==> src/rtl/sram_port_pkg.sv <==
// Shared types and constants for the SRAM request/response front-end.
package sram_port_pkg;

    typedef enum logic {
        CLEAR = 1'b0,
        RUN   = 1'b1
    } state_t;

    localparam int RSP_DEPTH  = 2;
    localparam int CREDIT_MAX = 2;

endpackage

==> src/rtl/sram_rsp_fifo.sv <==
// Two-entry in-order response buffer holding read data until the consumer takes it.
module sram_rsp_fifo
    import sram_port_pkg::*;
#(
    parameter int DATA_WIDTH = 8
) (
    input  logic                  clk,
    input  logic                  rst_n,
    input  logic                  push,
    input  logic [DATA_WIDTH-1:0] push_data,
    input  logic                  pop,
    output logic [DATA_WIDTH-1:0] rdata,
    output logic [1:0]            count
);

    logic [DATA_WIDTH-1:0] mem_r [RSP_DEPTH];
    logic                  wr_ptr_r;
    logic                  rd_ptr_r;
    logic [1:0]            count_r;
    logic                  push_en_s;
    logic                  pop_en_s;

    // Upstream credit accounting keeps these guards from ever firing in normal use.
    assign push_en_s = push & (count_r != 2'(RSP_DEPTH));
    assign pop_en_s  = pop & (count_r != 2'd0);

    // Storage, pointers and occupancy; storage is cleared so rdata reads zero after reset.
    always_ff @(posedge clk or negedge rst_n) begin
        if (!rst_n) begin
            for (int i = 0; i < RSP_DEPTH; i++) begin
                mem_r[i] <= '0;
            end
            wr_ptr_r <= 1'b0;
            rd_ptr_r <= 1'b0;
            count_r  <= 2'd0;
        end else begin
            if (push_en_s) begin
                mem_r[wr_ptr_r] <= push_data;
            end
            wr_ptr_r <= wr_ptr_r ^ push_en_s;
            rd_ptr_r <= rd_ptr_r ^ pop_en_s;
            count_r  <= count_r + 2'(push_en_s) - 2'(pop_en_s);
        end
    end

    assign rdata = mem_r[rd_ptr_r];
    assign count = count_r;

endmodule

==> src/rtl/sram_req_port.sv <==
// Valid/ready front-end for a single-port SRAM macro: zero-fill after reset, then
// forward requests and buffer read data with credit-based flow control.
module sram_req_port
    import sram_port_pkg::*;
#(
    parameter int ADDR_WIDTH     = 12,
    parameter int DATA_WIDTH     = 8,
    parameter int WMASK_WIDTH    = 1,
    parameter int CLEAR_ON_RESET = 1
) (
    input  logic                   clk,
    input  logic                   rst_n,
    input  logic                   req_valid,
    output logic                   req_ready,
    input  logic                   req_we,
    input  logic [WMASK_WIDTH-1:0] req_wmask,
    input  logic [ADDR_WIDTH-1:0]  req_addr,
    input  logic [DATA_WIDTH-1:0]  req_wdata,
    output logic                   rsp_valid,
    input  logic                   rsp_ready,
    output logic [DATA_WIDTH-1:0]  rsp_rdata,
    output logic                   busy,
    output logic                   sram_we,
    output logic [WMASK_WIDTH-1:0] sram_wmask,
    output logic [ADDR_WIDTH-1:0]  sram_addr,
    output logic [DATA_WIDTH-1:0]  sram_din,
    input  logic [DATA_WIDTH-1:0]  sram_dout
);

    localparam state_t RESET_STATE = (CLEAR_ON_RESET != 0) ? CLEAR : RUN;

    state_t                state_r;
    state_t                state_nxt_s;
    logic [ADDR_WIDTH-1:0] clr_cnt_r;
    logic                  inflight_r;
    logic [1:0]            fifo_count_s;
    logic                  pop_s;
    logic                  credit_ok_s;
    logic                  rd_accept_s;

    assign rsp_valid = (fifo_count_s != 2'd0);
    assign pop_s     = rsp_valid & rsp_ready;

    // A pop at the coming edge frees a slot, which is what sustains one read per cycle.
    assign credit_ok_s = (3'(inflight_r) + 3'(fifo_count_s)) < (3'(CREDIT_MAX) + 3'(pop_s));
    assign rd_accept_s = (state_r == RUN) & credit_ok_s & req_valid & ~req_we;

    // State register.
    always_ff @(posedge clk or negedge rst_n) begin
        if (!rst_n) begin
            state_r <= RESET_STATE;
        end else begin
            state_r <= state_nxt_s;
        end
    end

    // Clear-sweep address counter.
    always_ff @(posedge clk or negedge rst_n) begin
        if (!rst_n) begin
            clr_cnt_r <= '0;
        end else if (state_r == CLEAR) begin
            clr_cnt_r <= clr_cnt_r + {{(ADDR_WIDTH-1){1'b0}}, 1'b1};
        end
    end

    // Marks the macro read whose dout must be captured at the following edge.
    always_ff @(posedge clk or negedge rst_n) begin
        if (!rst_n) begin
            inflight_r <= 1'b0;
        end else begin
            inflight_r <= rd_accept_s;
        end
    end

    // Next state and macro pin drive.
    always_comb begin
        state_nxt_s = state_r;
        req_ready   = 1'b0;
        busy        = 1'b0;
        sram_we     = 1'b0;
        sram_wmask  = req_wmask;
        sram_addr   = req_addr;
        sram_din    = req_wdata;
        case (state_r)
            CLEAR: begin
                busy       = 1'b1;
                sram_we    = 1'b1;
                sram_wmask = '1;
                sram_addr  = clr_cnt_r;
                sram_din   = '0;
                if (clr_cnt_r == {ADDR_WIDTH{1'b1}}) begin
                    state_nxt_s = RUN;
                end else begin
                    state_nxt_s = CLEAR;
                end
            end
            RUN: begin
                req_ready   = credit_ok_s;
                sram_we     = req_valid & credit_ok_s & req_we;
                state_nxt_s = RUN;
            end
            default: begin
                state_nxt_s = RESET_STATE;
            end
        endcase
    end

    sram_rsp_fifo #(
        .DATA_WIDTH (DATA_WIDTH)
    ) u_rsp_fifo (
        .clk       (clk),
        .rst_n     (rst_n),
        .push      (inflight_r),
        .push_data (sram_dout),
        .pop       (pop_s),
        .rdata     (rsp_rdata),
        .count     (fifo_count_s)
    );

endmodule

==> config.mk <==
export PLATFORM = asap7
export DESIGN_NAME = sram_req_port
export DESIGN_NICKNAME = d
export VERILOG_FILES = /design/src/rtl/sram_port_pkg.sv /design/src/rtl/sram_rsp_fifo.sv /design/src/rtl/sram_req_port.sv
export SDC_FILE = /design/constraint.sdc
export NUM_CORES = 1
export LEC_CHECK = 0
export BUFFER_PORTS_ARGS = -buffer_cell BUFx2_ASAP7_75t_R
export CAP_MARGIN = 20
export CORE_MARGIN = 2.5
export CORE_UTILIZATION = 47
export CORNER = WC
export CTS_CLUSTER_SIZE = 25
export DETAILED_ROUTE_END_ITERATION = 16
export PLACE_DENSITY = 0.82
export SETUP_SLACK_MARGIN = 15.0
export SKIP_CTS_REPAIR_TIMING = 1
export SKIP_LAST_GASP = 1
export SLEW_MARGIN = 20
export SYNTH_ARGS = -nofsm -noshare
export SYNTH_HDL_FRONTEND = slang
export SYNTH_SLANG_ARGS = --single-unit
==> constraint.sdc <==
# times in ps, capacitances in fF
create_clock -name clk -period 366 [get_ports clk]
set_input_delay 73.2 -clock clk [delete_from_list [all_inputs] [get_ports clk]]
set_output_delay 73.2 -clock clk [all_outputs]
set_load 1 [all_outputs]
==> results of run 1 <==
metrics by stage:
step | utilization | worst slack [ps] | setup TNS [ps]
2_1_floorplan | - | -12.3 | -21.7
3_3_place_gp | 0.646 | 2.44 | 0
3_5_place_dp | 0.646 | -3.30 | -3.30
4_1_cts | 0.661 | -98.6 | -1887
5_1_grt | 0.704 | -60.2 | -1844
6_report | 0.704 | -49.3 | -1447
synthesized netlist by cell type (2+ instances only):
library cell   n  area (µm²)
NOR2x1         3       0.262
OA21x2        24        2.45
NAND2x1       31        2.71
BUFx2          9       0.656
AND3x1         2       0.175
XNOR2x1        3       0.525
OR4x1          4       0.408
DFFASRHQNx1   34        12.9
AO211x2        2       0.467
AO21x1        14        1.22
AND2x2        20        1.75
INVx1         21       0.919
XNOR2x2        9        1.44
OR2x2          3       0.262
OR3x1          5       0.437
OAI21x1        7       0.816
power breakdown:
part           leakage [µW]  internal (µW)  switching [µW]
clock                0.0132           29.1            28.3
sequential           0.0662           49.4               0
combinational         0.479           3.69            5.43
total                 0.558           82.1            33.7
sequential cells by signal (all words and copies together) (netlist names):
signal / count
u_rsp_fifo.mem_r: 16
u_rsp_fifo.count: 2
clr_cnt_r: 12
u_rsp_fifo.rd_ptr_r: 1
inflight_r: 1
u_rsp_fifo.wr_ptr_r: 1
state_r: 1
worst max path at each step:
stage,startpoint,to,slack (ps),cells after the start
final,state_r,sram_din[5],-49,4
after global routing,u_rsp_fifo.count[1],req_ready,-60,4
after CTS,state_r,sram_addr[0],-99,5
after detailed placement,state_r,sram_addr[0],-3,5
after global placement,state_r,sram_addr[0],2,5
after floorplan,state_r,clr_cnt_r[11],-12,5
final cells by class:
cell class                      instances  area [µm²]
Fill cell                             314        16.5
Multi-Input combinational cell        132        14.4
Sequential cell                        34        12.9
Timing Repair Buffer                   91        7.22
Tap cell                               54        1.57
Tie cell                               34        1.49
Inverter                               22        1.01
Clock buffer                            8       0.816
layer usage:
layer,GRT usage,wire (µm),vias to the layer above
M4,0.0445,111,38
M1,-,-,841
M2,0.0827,210,1153
M5,0.0235,48,2
M6,0,0,0
M3,0.0797,324,122
M7,0,0,-
kinds of logic (layout without fill, tap and decap cells):
logic type | count (synthesis) | count (layout) | share of synthesized area
other cells | 1 | 34 | 0.00156
xor+xnor | 12 | 12 | 0.0703
simple gates | 69 | 69 | 0.219
buf+inv | 32 | 121 | 0.0620
flops | 34 | 34 | 0.461
compound gates | 49 | 51 | 0.187
critical path: stages, from the launching register on:
cell,delay (ps)
DFFASRHQNx1,119
INVx3,32
BUFx4f,49
AND2x2,35
BUFx2,28
==> impl_results.md, run 1 <==
- Placed cell count: around 350
- Layout net count: ~350
- GRT overflow: 0
- ANT cells: 0
- H-tree levels: 2
- R2r startpoint: state_r
- Routed wire per std cell: ~1.9 µm
- Required @ worst endpoint: slightly below 300 ps
- Max VDD drop: between 1500 and 2000 µV
- # rows: 27
- Most frequent cells in the layout: 80 x BUFx2, 34 x DFFASRHQNx1, 34 x TIEHIx1, 24 x OA21x2, 22 x NAND2x1
- Synth async-reset ratio: 1.00
- Setup violations, final: 38
- RSZ-0062 raised after global routing: true
- Via Count: about 2200
- I/O Buffers: 66
- Register area share after synthesis: 0.461
- Worst Skew: between 7 and 8 ps
- CTS buffer count: 5
- Placed instance area: 36.1 µm²
- GRT Overall Usage: 0.0461
- GP Congestion: 0.504
- Synthesized area per cell: approximately 0.14 µm²
- P per Cell Area: between 2000 and 3000 nW/µm²
- HP Class: in -> reg
- Initial Utilization: 0.501
- First-pass GRT wire length: between 900 and 1000 µm
- HPWL after DPL: 504 µm
- Hold Path Cell Cnt: 2
- Root buffer cell: BUFx2
- Run status: complete, but fails checks
- Syn. warnings: 1
- Fin area: 39.4 µm²
- Setup ws final: -49.3 ps
- Area Growth Syn to Fin: 40.6%
- Die Y: about 13 µm
- Synth Flop Type: DFFASRHQNx1
- Maxcap violations: 0
- Vias in the first global route: 1959
- Post-synthesis cell area: approximately 28 µm²
- Synth unique cells: 22
- Pwr Total: roughly 120 µW
- Non-filler cells in the finished layout: between 300 and 400
- Full die area: between 150 and 200 µm²
- Most common cell after layout, fill and taps aside: BUFx2
- Min-Delay Endpoint: inflight_r
- Hold Crit Start: req_valid
- Total core area: 55.9 µm²
- Share of cells above drive strength 1: 0.533
- Hold Slack: around 18 ps
- Cells after Synth: just under 200
- P_leak: roughly 0.56 µW
- FF-to-FF End: clr_cnt_r[10]
- ANT nets after route: 0
- I/O pins: 67
- Arrival time at the worst endpoint: approximately 340 ps
- Reg2Reg Depth: 6
- Crit. End Element: primary output
- Critical path peak fanout: 13
- Final hold vios: 0
- Max_slew headroom: 0.283
- DR pass1 iterations: 4
- Crit start category: flop
- Drt drc: 0
- Violated checks: setup timing
- Fmax: ~2.4 GHz
- Worst setup path class: reg -> out
- Max-slew violations: 0
- Final min period: ~420 ps
- Clock Sinks: 34
- Reg clk slew, reported paths: just under 50 ps
- Worst slew pin tran: between 200 and 250 ps
- Post-Route WL: slightly below 700 µm
- DIE WIDTH: 12.7 µm
- Violation count after the first detailed-route iteration: 48
- Yosys reg bits: 34
- TritonCTS clock tree: done
- Largest net degree at the start of global routing: 35
- Vias per cell: between 5 and 6
- CTS max path bufs: 2
- R2r setup slk: -32 ps
- Final Cycle Share: 1.13
- Clock Latency Late Sink: roughly 76 ps
(Power assumes the default switching activity.)
==> run 2: changes to the inputs <==
Settings changed: CORE_ASPECT_RATIO set to 0.6.
==> run 2 against run 1 <==
  * The flow still finishes with violations (setup timing)
  * Clock-buffer cell count shrank 1
  * Via count grew 1.1%
  * Design area down 1.4%
  * Sequential share of layout area is 0.47 points higher
  * Clock power up 3%
  * Register-to-register slack gained 9 ps
  * Critical path type unchanged
  * Largest power group unchanged
==> impl_results.md, run 2 (same netlist as run 1, synthesis figures left out) <==
- CP bufs+invs: 4 (+1)
- Total core area: 56.0 µm² (+0.23%)
- DIE WIDTH: 15.0 µm (+18%)
- Cell breakdown of the critical path: INVx3 -> BUFx12f -> BUFx4f -> AO21x1 -> BUFx3
- Final core utilization: 0.692 (-0.0115)
- CTS max path bufs: 2 (unchanged)
- Hold Crit Start: req_valid
- CP max-delay cell: DFFASRHQNx1
- Maxcap violations: 0 (unchanged)
- Setup violations, final: 46 (+21%)
- Internal power: 82.8 µW (+0.77%)
- CP top delay family: buffers and inverters
- Fin area: 38.8 µm² (-1.4%)
- Pwr Total: 118 µW (+1.2%)
- Via Count: 2180 (+1.1%)
- Final Cycle Share: 1.14 (+0.00349)
- Max reg flops: 16 (unchanged)
- Area Growth Syn to Fin: 38.7%
- P_leak: 0.562 µW (+0.65%)
- Multi-input gate area: 13.7 µm² (-4.9%)
- GRT overflow: 0 (unchanged)
- Vias per cell: 5.94 (+3.3%)
- Max-slew violations: 0 (unchanged)
- R2r setup slk: -24 ps (+9 ps)
- HP Class: in -> reg
- Reg2Reg Depth: 4 (-2)
- Worst slew pin tran: 231 ps (+1.43 ps)
- Non-filler cells in the finished layout: 367 (-2.1%)
- Clock Sinks: 34 (unchanged)
- Min-Delay Endpoint: inflight_r
- Most frequent cells in the layout: 84 x BUFx2, 34 x DFFASRHQNx1, 34 x TIEHIx1, 30 x NAND2x1, 24 x OA21x2
- FF-to-FF End: clr_cnt_r[11]
- Clock power share: 0.500 (+0.007)
- ANT cells: 0 (unchanged)
- Placed instance area: 35.5 µm² (-1.8%)
- Crit. End Element: primary output
- I/O pins: 67 (unchanged)
- Switching pwr: 34.5 µW (+2.3%)
- Reg clk slew, reported paths: 48 ps (about the same)
- First-pass GRT wire length: 943 µm (-2.5%)
- Crit start category: flop
- Clock Latency Late Sink: 78 ps (+2 ps)
- Violated checks: setup timing
- Initial Utilization: 0.499 (-0.00117)
- GP Congestion: 0.521 (+3.5%)
- Required @ worst endpoint: 293 ps (about the same)
- Share of cells above drive strength 1: 0.514 (-0.0189)
- Flop pwr share: 0.419 (-0.006)
- Critical path peak fanout: 6 (-7)
- Full die area: 164 µm² (+1.6%)
- Vias in the first global route: 1933 (-1.3%)
- Final min period: 417 ps (+1.28 ps)
- R2r startpoint: state_r
- DR pass1 iterations: 2 (-2)
- I/O Buffers: 66 (unchanged)
- Fmax: 2.40 GHz (-0.31%)
- P per Cell Area: 3040 nW/µm² (+2.7%)
- Die Y: 11.0 µm (-14%)
- Sw Ratio: 0.293 (+0.00309)
- RSZ-0062 raised after global routing: true
- Max_slew headroom: 0.278 (-0.00446)
- ANT nets after route: 0 (unchanged)
- Final hold vios: 0 (unchanged)
- CP max stage delay: 113 ps (-6 ps)
- Worst Skew: 6.98 ps (-0.592 ps)
- Gate power share: 0.081 (about the same)
- Fill cell count: 307 (-2.2%)
- Most common cell after layout, fill and taps aside: BUFx2
- Routed wire per std cell: 1.78 µm (-3.8%)
- GRT Overall Usage: 0.0444 (-0.00175)
- Reg area: 12.9 µm² (unchanged)
- Violation count after the first detailed-route iteration: 67 (+40%)
- Largest net degree at the start of global routing: 35 (unchanged)
- Placed cell count: 338 (-4.5%)
- Drt drc: 0 (unchanged)
- CTS buffer count: 5 (unchanged)
- Largest Register: u_rsp_fifo.mem_r
- TritonCTS clock tree: done
- Layout net count: 358 (+1.1%)
- Setup ws final: -50.6 ps (-1.28 ps)
- Post-Route WL: 654 µm (-5.9%)
- H-tree levels: 2 (unchanged)
- Hold Path Cell Cnt: 2 (unchanged)
- # rows: 21 (-22%)
- Arrival time at the worst endpoint: 343 ps (about the same)
- HPWL after DPL: 504 µm (unchanged)
- Max VDD drop: 2280 µV (+40%)
- Worst setup path class: reg -> out
- Run status: complete, but fails checks
- Root buffer cell: BUFx2
run 2: layout make-up:
cell class,instances,area share
clock buffer,7,0.0199
clock inverter,1,0.00188
timing repair buffer,96,0.198
tap,42,0.0316
inverter,22,0.0259
tie,34,0.0383
sequential,34,0.332
multi-input combinational,131,0.352
run 2: power groups by stage:
stage                     registers (µW)  logic, µW  clock network [µW]
final                               49.4       9.53                58.9
after global routing                49.4       10.2                62.0
after CTS                           49.4       9.37                59.1
after detailed placement            51.2       9.35                   0
after global placement              51.2       9.28                   0
after floorplan                     51.2       2.42                   0
run 2: stage by stage:
step	hold WS, ps	setup TNS (ps)	setup slack [ps]
after floorplan	45.0	-21.7	-12.3
final	11.7	-1372	-50.6
after global routing	8.79	-1884	-62.8
after CTS	10.8	-1938	-97.0
after detailed placement	102	-0.524	-0.524
after global placement	103	0	3.89
run 2: how the worst max path moves through the flow:
stage | slack (ps) | depth (start not counted) | to | startpoint
2_1_floorplan | -12 | 5 | clr_cnt_r[11] | state_r
3_3_place_gp | 4 | 5 | sram_addr[0] | state_r
3_5_place_dp | -0.5 | 5 | sram_addr[0] | state_r
4_1_cts | -97 | 5 | sram_addr[0] | state_r
5_1_grt | -63 | 5 | sram_addr[0] | state_r
6_report | -51 | 5 | sram_addr[2] | state_r
run 2: per-layer routing:
layer | up-vias | GRT usage | routed length, µm
M1 | 849 | - | -
M2 | 1132 | 0.0862 | 219
M3 | 143 | 0.0794 | 303
M4 | 56 | 0.0266 | 71
M5 | 0 | 0.0278 | 59
M6 | 0 | 0 | 0
M7 | - | 0 | 0
==> run 3: changes to the inputs <==
Settings changed: CORE_UTILIZATION 47 to 49, CTS_BUF_LIST set to BUFx8_ASAP7_75t_R, PLACE_DENSITY 0.82 to 0.85, SKIP_CTS_REPAIR_TIMING 1 to unset.
==> run 3 against run 2 <==
  * The flow still finishes with violations (setup timing)
  * Power up 6.5%
  * Sequential power up 1%
  * Final cell count decreased by 2.7%
  * Critical path depth is the same
  * Clock power is 12% higher
  * Core utilization rose by 6.5 points
  * Global-route usage grew 0.61 points
  * First-iteration DRC count shrank 28%
  * Critical path type unchanged
  * Largest cell class unchanged
==> impl_results.md, run 3 (same netlist as run 1, synthesis figures left out) <==
- Area Growth Syn to Fin: 41.4%
- CTS buffer count: 5 (unchanged)
- Crit start category: flop
- Clock Latency Late Sink: 66 ps (-11 ps)
- Most frequent cells in the layout: 62 x BUFx2, 34 x DFFASRHQNx1, 34 x TIEHIx1, 24 x OA21x2, 22 x NAND2x1
- Violation count after the first detailed-route iteration: 48 (-28%)
- Vias per cell: 6.13 (+3.2%)
- ANT nets after route: 0 (unchanged)
- Clock Sinks: 34 (unchanged)
- I/O pins: 67 (unchanged)
- Cell breakdown of the critical path: INVx3 -> BUFx12f -> BUFx12f -> AO21x1 -> BUFx3
- FF-to-FF End: clr_cnt_r[11]
- Layout net count: 351 (-2.0%)
- Vias in the first global route: 2158 (+12%)
- Run status: complete, but fails checks
- Final core utilization: 0.758 (+0.0654)
- GRT overflow: 0 (unchanged)
- Max_slew headroom: 0.305 (+0.0264)
- Clock power share: 0.524 (+0.024)
- CP bufs+invs: 4 (unchanged)
- P per Cell Area: 3170 nW/µm² (+4.5%)
- Required @ worst endpoint: 293 ps (about the same)
- DIE WIDTH: 14.8 µm (-1.4%)
- Reg clk slew, reported paths: 20 ps (-28 ps)
- I/O Buffers: 66 (unchanged)
- Fmax: 2.53 GHz (+5.3%)
- Largest net degree at the start of global routing: 35 (unchanged)
- Reg2Reg Depth: 4 (unchanged)
- CP Depth: 5 (unchanged)
- Internal power: 91.4 µW (+10%)
- Max-slew violations: 0 (unchanged)
- Root buffer cell: BUFx8
- Die Y: 10.9 µm (-1.1%)
- Reg area: 12.9 µm² (unchanged)
- Violated checks: setup timing
- M3 wire length: 319 µm (+5.3%)
- ANT cells: 0 (unchanged)
- First-pass GRT wire length: 1040 µm (+10%)
- DR WL M4: 85 µm (+20%)
- Setup ws final: -29.7 ps (+20.9 ps)
- Drt drc: 0 (unchanged)
- Via Count: 2188 (+0.37%)
- Maxcap violations: 0 (unchanged)
- Post-Route WL: 680 µm (+4.0%)
- Fill cell count: 230 (-25%)
- Top layer in use: M5
- R2r startpoint: state_r
- # rows: 20 (-4.8%)
- Crit path to: sram_addr[7]
- Setup violations, final: 33 (-28%)
- CTS max path bufs: 2 (unchanged)
- Initial Utilization: 0.536 (+0.0367)
- Worst setup path class: reg -> out
- Final min period: 396 ps (-20.9 ps)
- M2 WL: 211 µm (-3.7%)
- Total core area: 52.2 µm² (-6.8%)
- R2r setup slk: -6 ps (+18 ps)
- Most frequent CP cell: BUFx12f
- Arrival time at the worst endpoint: 322 ps (-21 ps)
- Final Cycle Share: 1.08 (-0.0572)
- TritonCTS clock tree: done
- Sw Ratio: 0.267 (-0.0255)
- Pwr Total: 126 µW (+6.5%)
- Max VDD drop: 2400 µV (+5.2%)
- Worst slew pin tran: 223 ps (-8.44 ps)
- Switching pwr: 33.6 µW (-2.7%)
- Max reg flops: 16 (unchanged)
- GRT Overall Usage: 0.0505 (+0.00610)
- Full die area: 160 µm² (-2.5%)
- CP top delay family: buffers and inverters
- Crit path launch: state_r
- Gate power share: 0.077 (-0.004)
- Critical path peak fanout: 8 (+2)
- Placed instance area: 35.6 µm² (+0.33%)
- RSZ-0062 raised after global routing: true
- GP Congestion: 0.532 (+2.1%)
- Worst Skew: 3.47 ps (-3.51 ps)
- HPWL after DPL: 538 µm (+6.9%)
- Fin area: 39.6 µm² (+2.0%)
- HP Class: in -> reg
- H-tree levels: 2 (unchanged)
- Most common cell after layout, fill and taps aside: BUFx2
- Hold Crit Start: req_valid
- CP max stage delay: 110 ps (-4 ps)
- Crit. End Element: primary output
- Largest Register: u_rsp_fifo.mem_r
- Share of cells above drive strength 1: 0.524 (+0.00981)
- Final hold vios: 0 (unchanged)
- DR pass1 iterations: 4 (+2)
- Multi-input gate area: 14.2 µm² (+3.8%)
- Flop pwr share: 0.398 (-0.021)
- CP max-delay cell: DFFASRHQNx1
- P_leak: 0.610 µW (+8.5%)
- Routed wire per std cell: 1.90 µm (+6.9%)
[run 3: cell types whose count changed in the layout (fill, tap and decap cells not counted), sizes merged]
cell	delta
AO211	-1
BUF	-8
INV	+1
[run 3: routing by layer]
| layer | GRT usage | up-vias |
|---|---|---|
| M4 | 0.0239 | 55 |
| M1 | - | 829 |
| M5 | 0.0295 | 0 |
| M6 | 0 | 0 |
| M2 | 0.0932 | 1135 |
| M7 | 0 | - |
| M3 | 0.101 | 169 |
[run 3: per-stage QoR]
stage	instances	TNS [ps]	setup slack, ps	hold WS [ps]
floorplan	230	-21.7	-12.3	45.0
global placement	338	0	18.3	102
detailed placement	338	0	11.9	103
CTS	353	-474	-27.6	31.8
global route	357	-911	-37.1	30.4
finish	357	-590	-29.7	32.2
[run 3: repair_timing]
item / 4_1_cts / 5_1_grt
endpoints found under the setup margin: 35 / 42
setup buffers: 7 / 3
cloned: 1 / 1
hold buffers: 0 / 0
resized for setup: 34 / 21
pin swaps: 4 / 7
[run 3: how the worst min path moves through the flow]
stage          slack (ps)                   to  cells after the start
4_1_cts                32           inflight_r                      2
3_3_place_gp          102  u_rsp_fifo.mem_r[1]                      2
2_1_floorplan          45         clr_cnt_r[0]                      0
3_5_place_dp          103  u_rsp_fifo.mem_r[4]                      2
6_report               32           inflight_r                      2
5_1_grt                30           inflight_r                      2
[run 3: cell type report]
type | count | share of cell area
Inverter | 22 | 0.0254
Timing Repair Buffer | 90 | 0.198
Sequential cell | 34 | 0.326
Clock inverter | 2 | 0.00332
Tap cell | 40 | 0.0295
Clock buffer | 5 | 0.0221
Multi-Input combinational cell | 130 | 0.359
Tie cell | 34 | 0.0376
[run 3: worst register-to-register path, stage by stage, from the launching register on]
cell and delay (ps):
DFFASRHQNx1 103, INVx3 27, OR5x1 111, OR3x1 59
XNOR2x2 45
[run 3: power groups by stage]
| stage | registers [µW] | clock network [µW] | logic (µW) |
|---|---|---|---|
| finish | 50.0 | 65.8 | 9.72 |
| global route | 50.0 | 69.4 | 10.5 |
| CTS | 50.0 | 66.4 | 9.55 |
| detailed placement | 51.2 | 0 | 9.39 |
| global placement | 51.2 | 0 | 9.26 |
| floorplan | 51.2 | 0 | 2.42 |
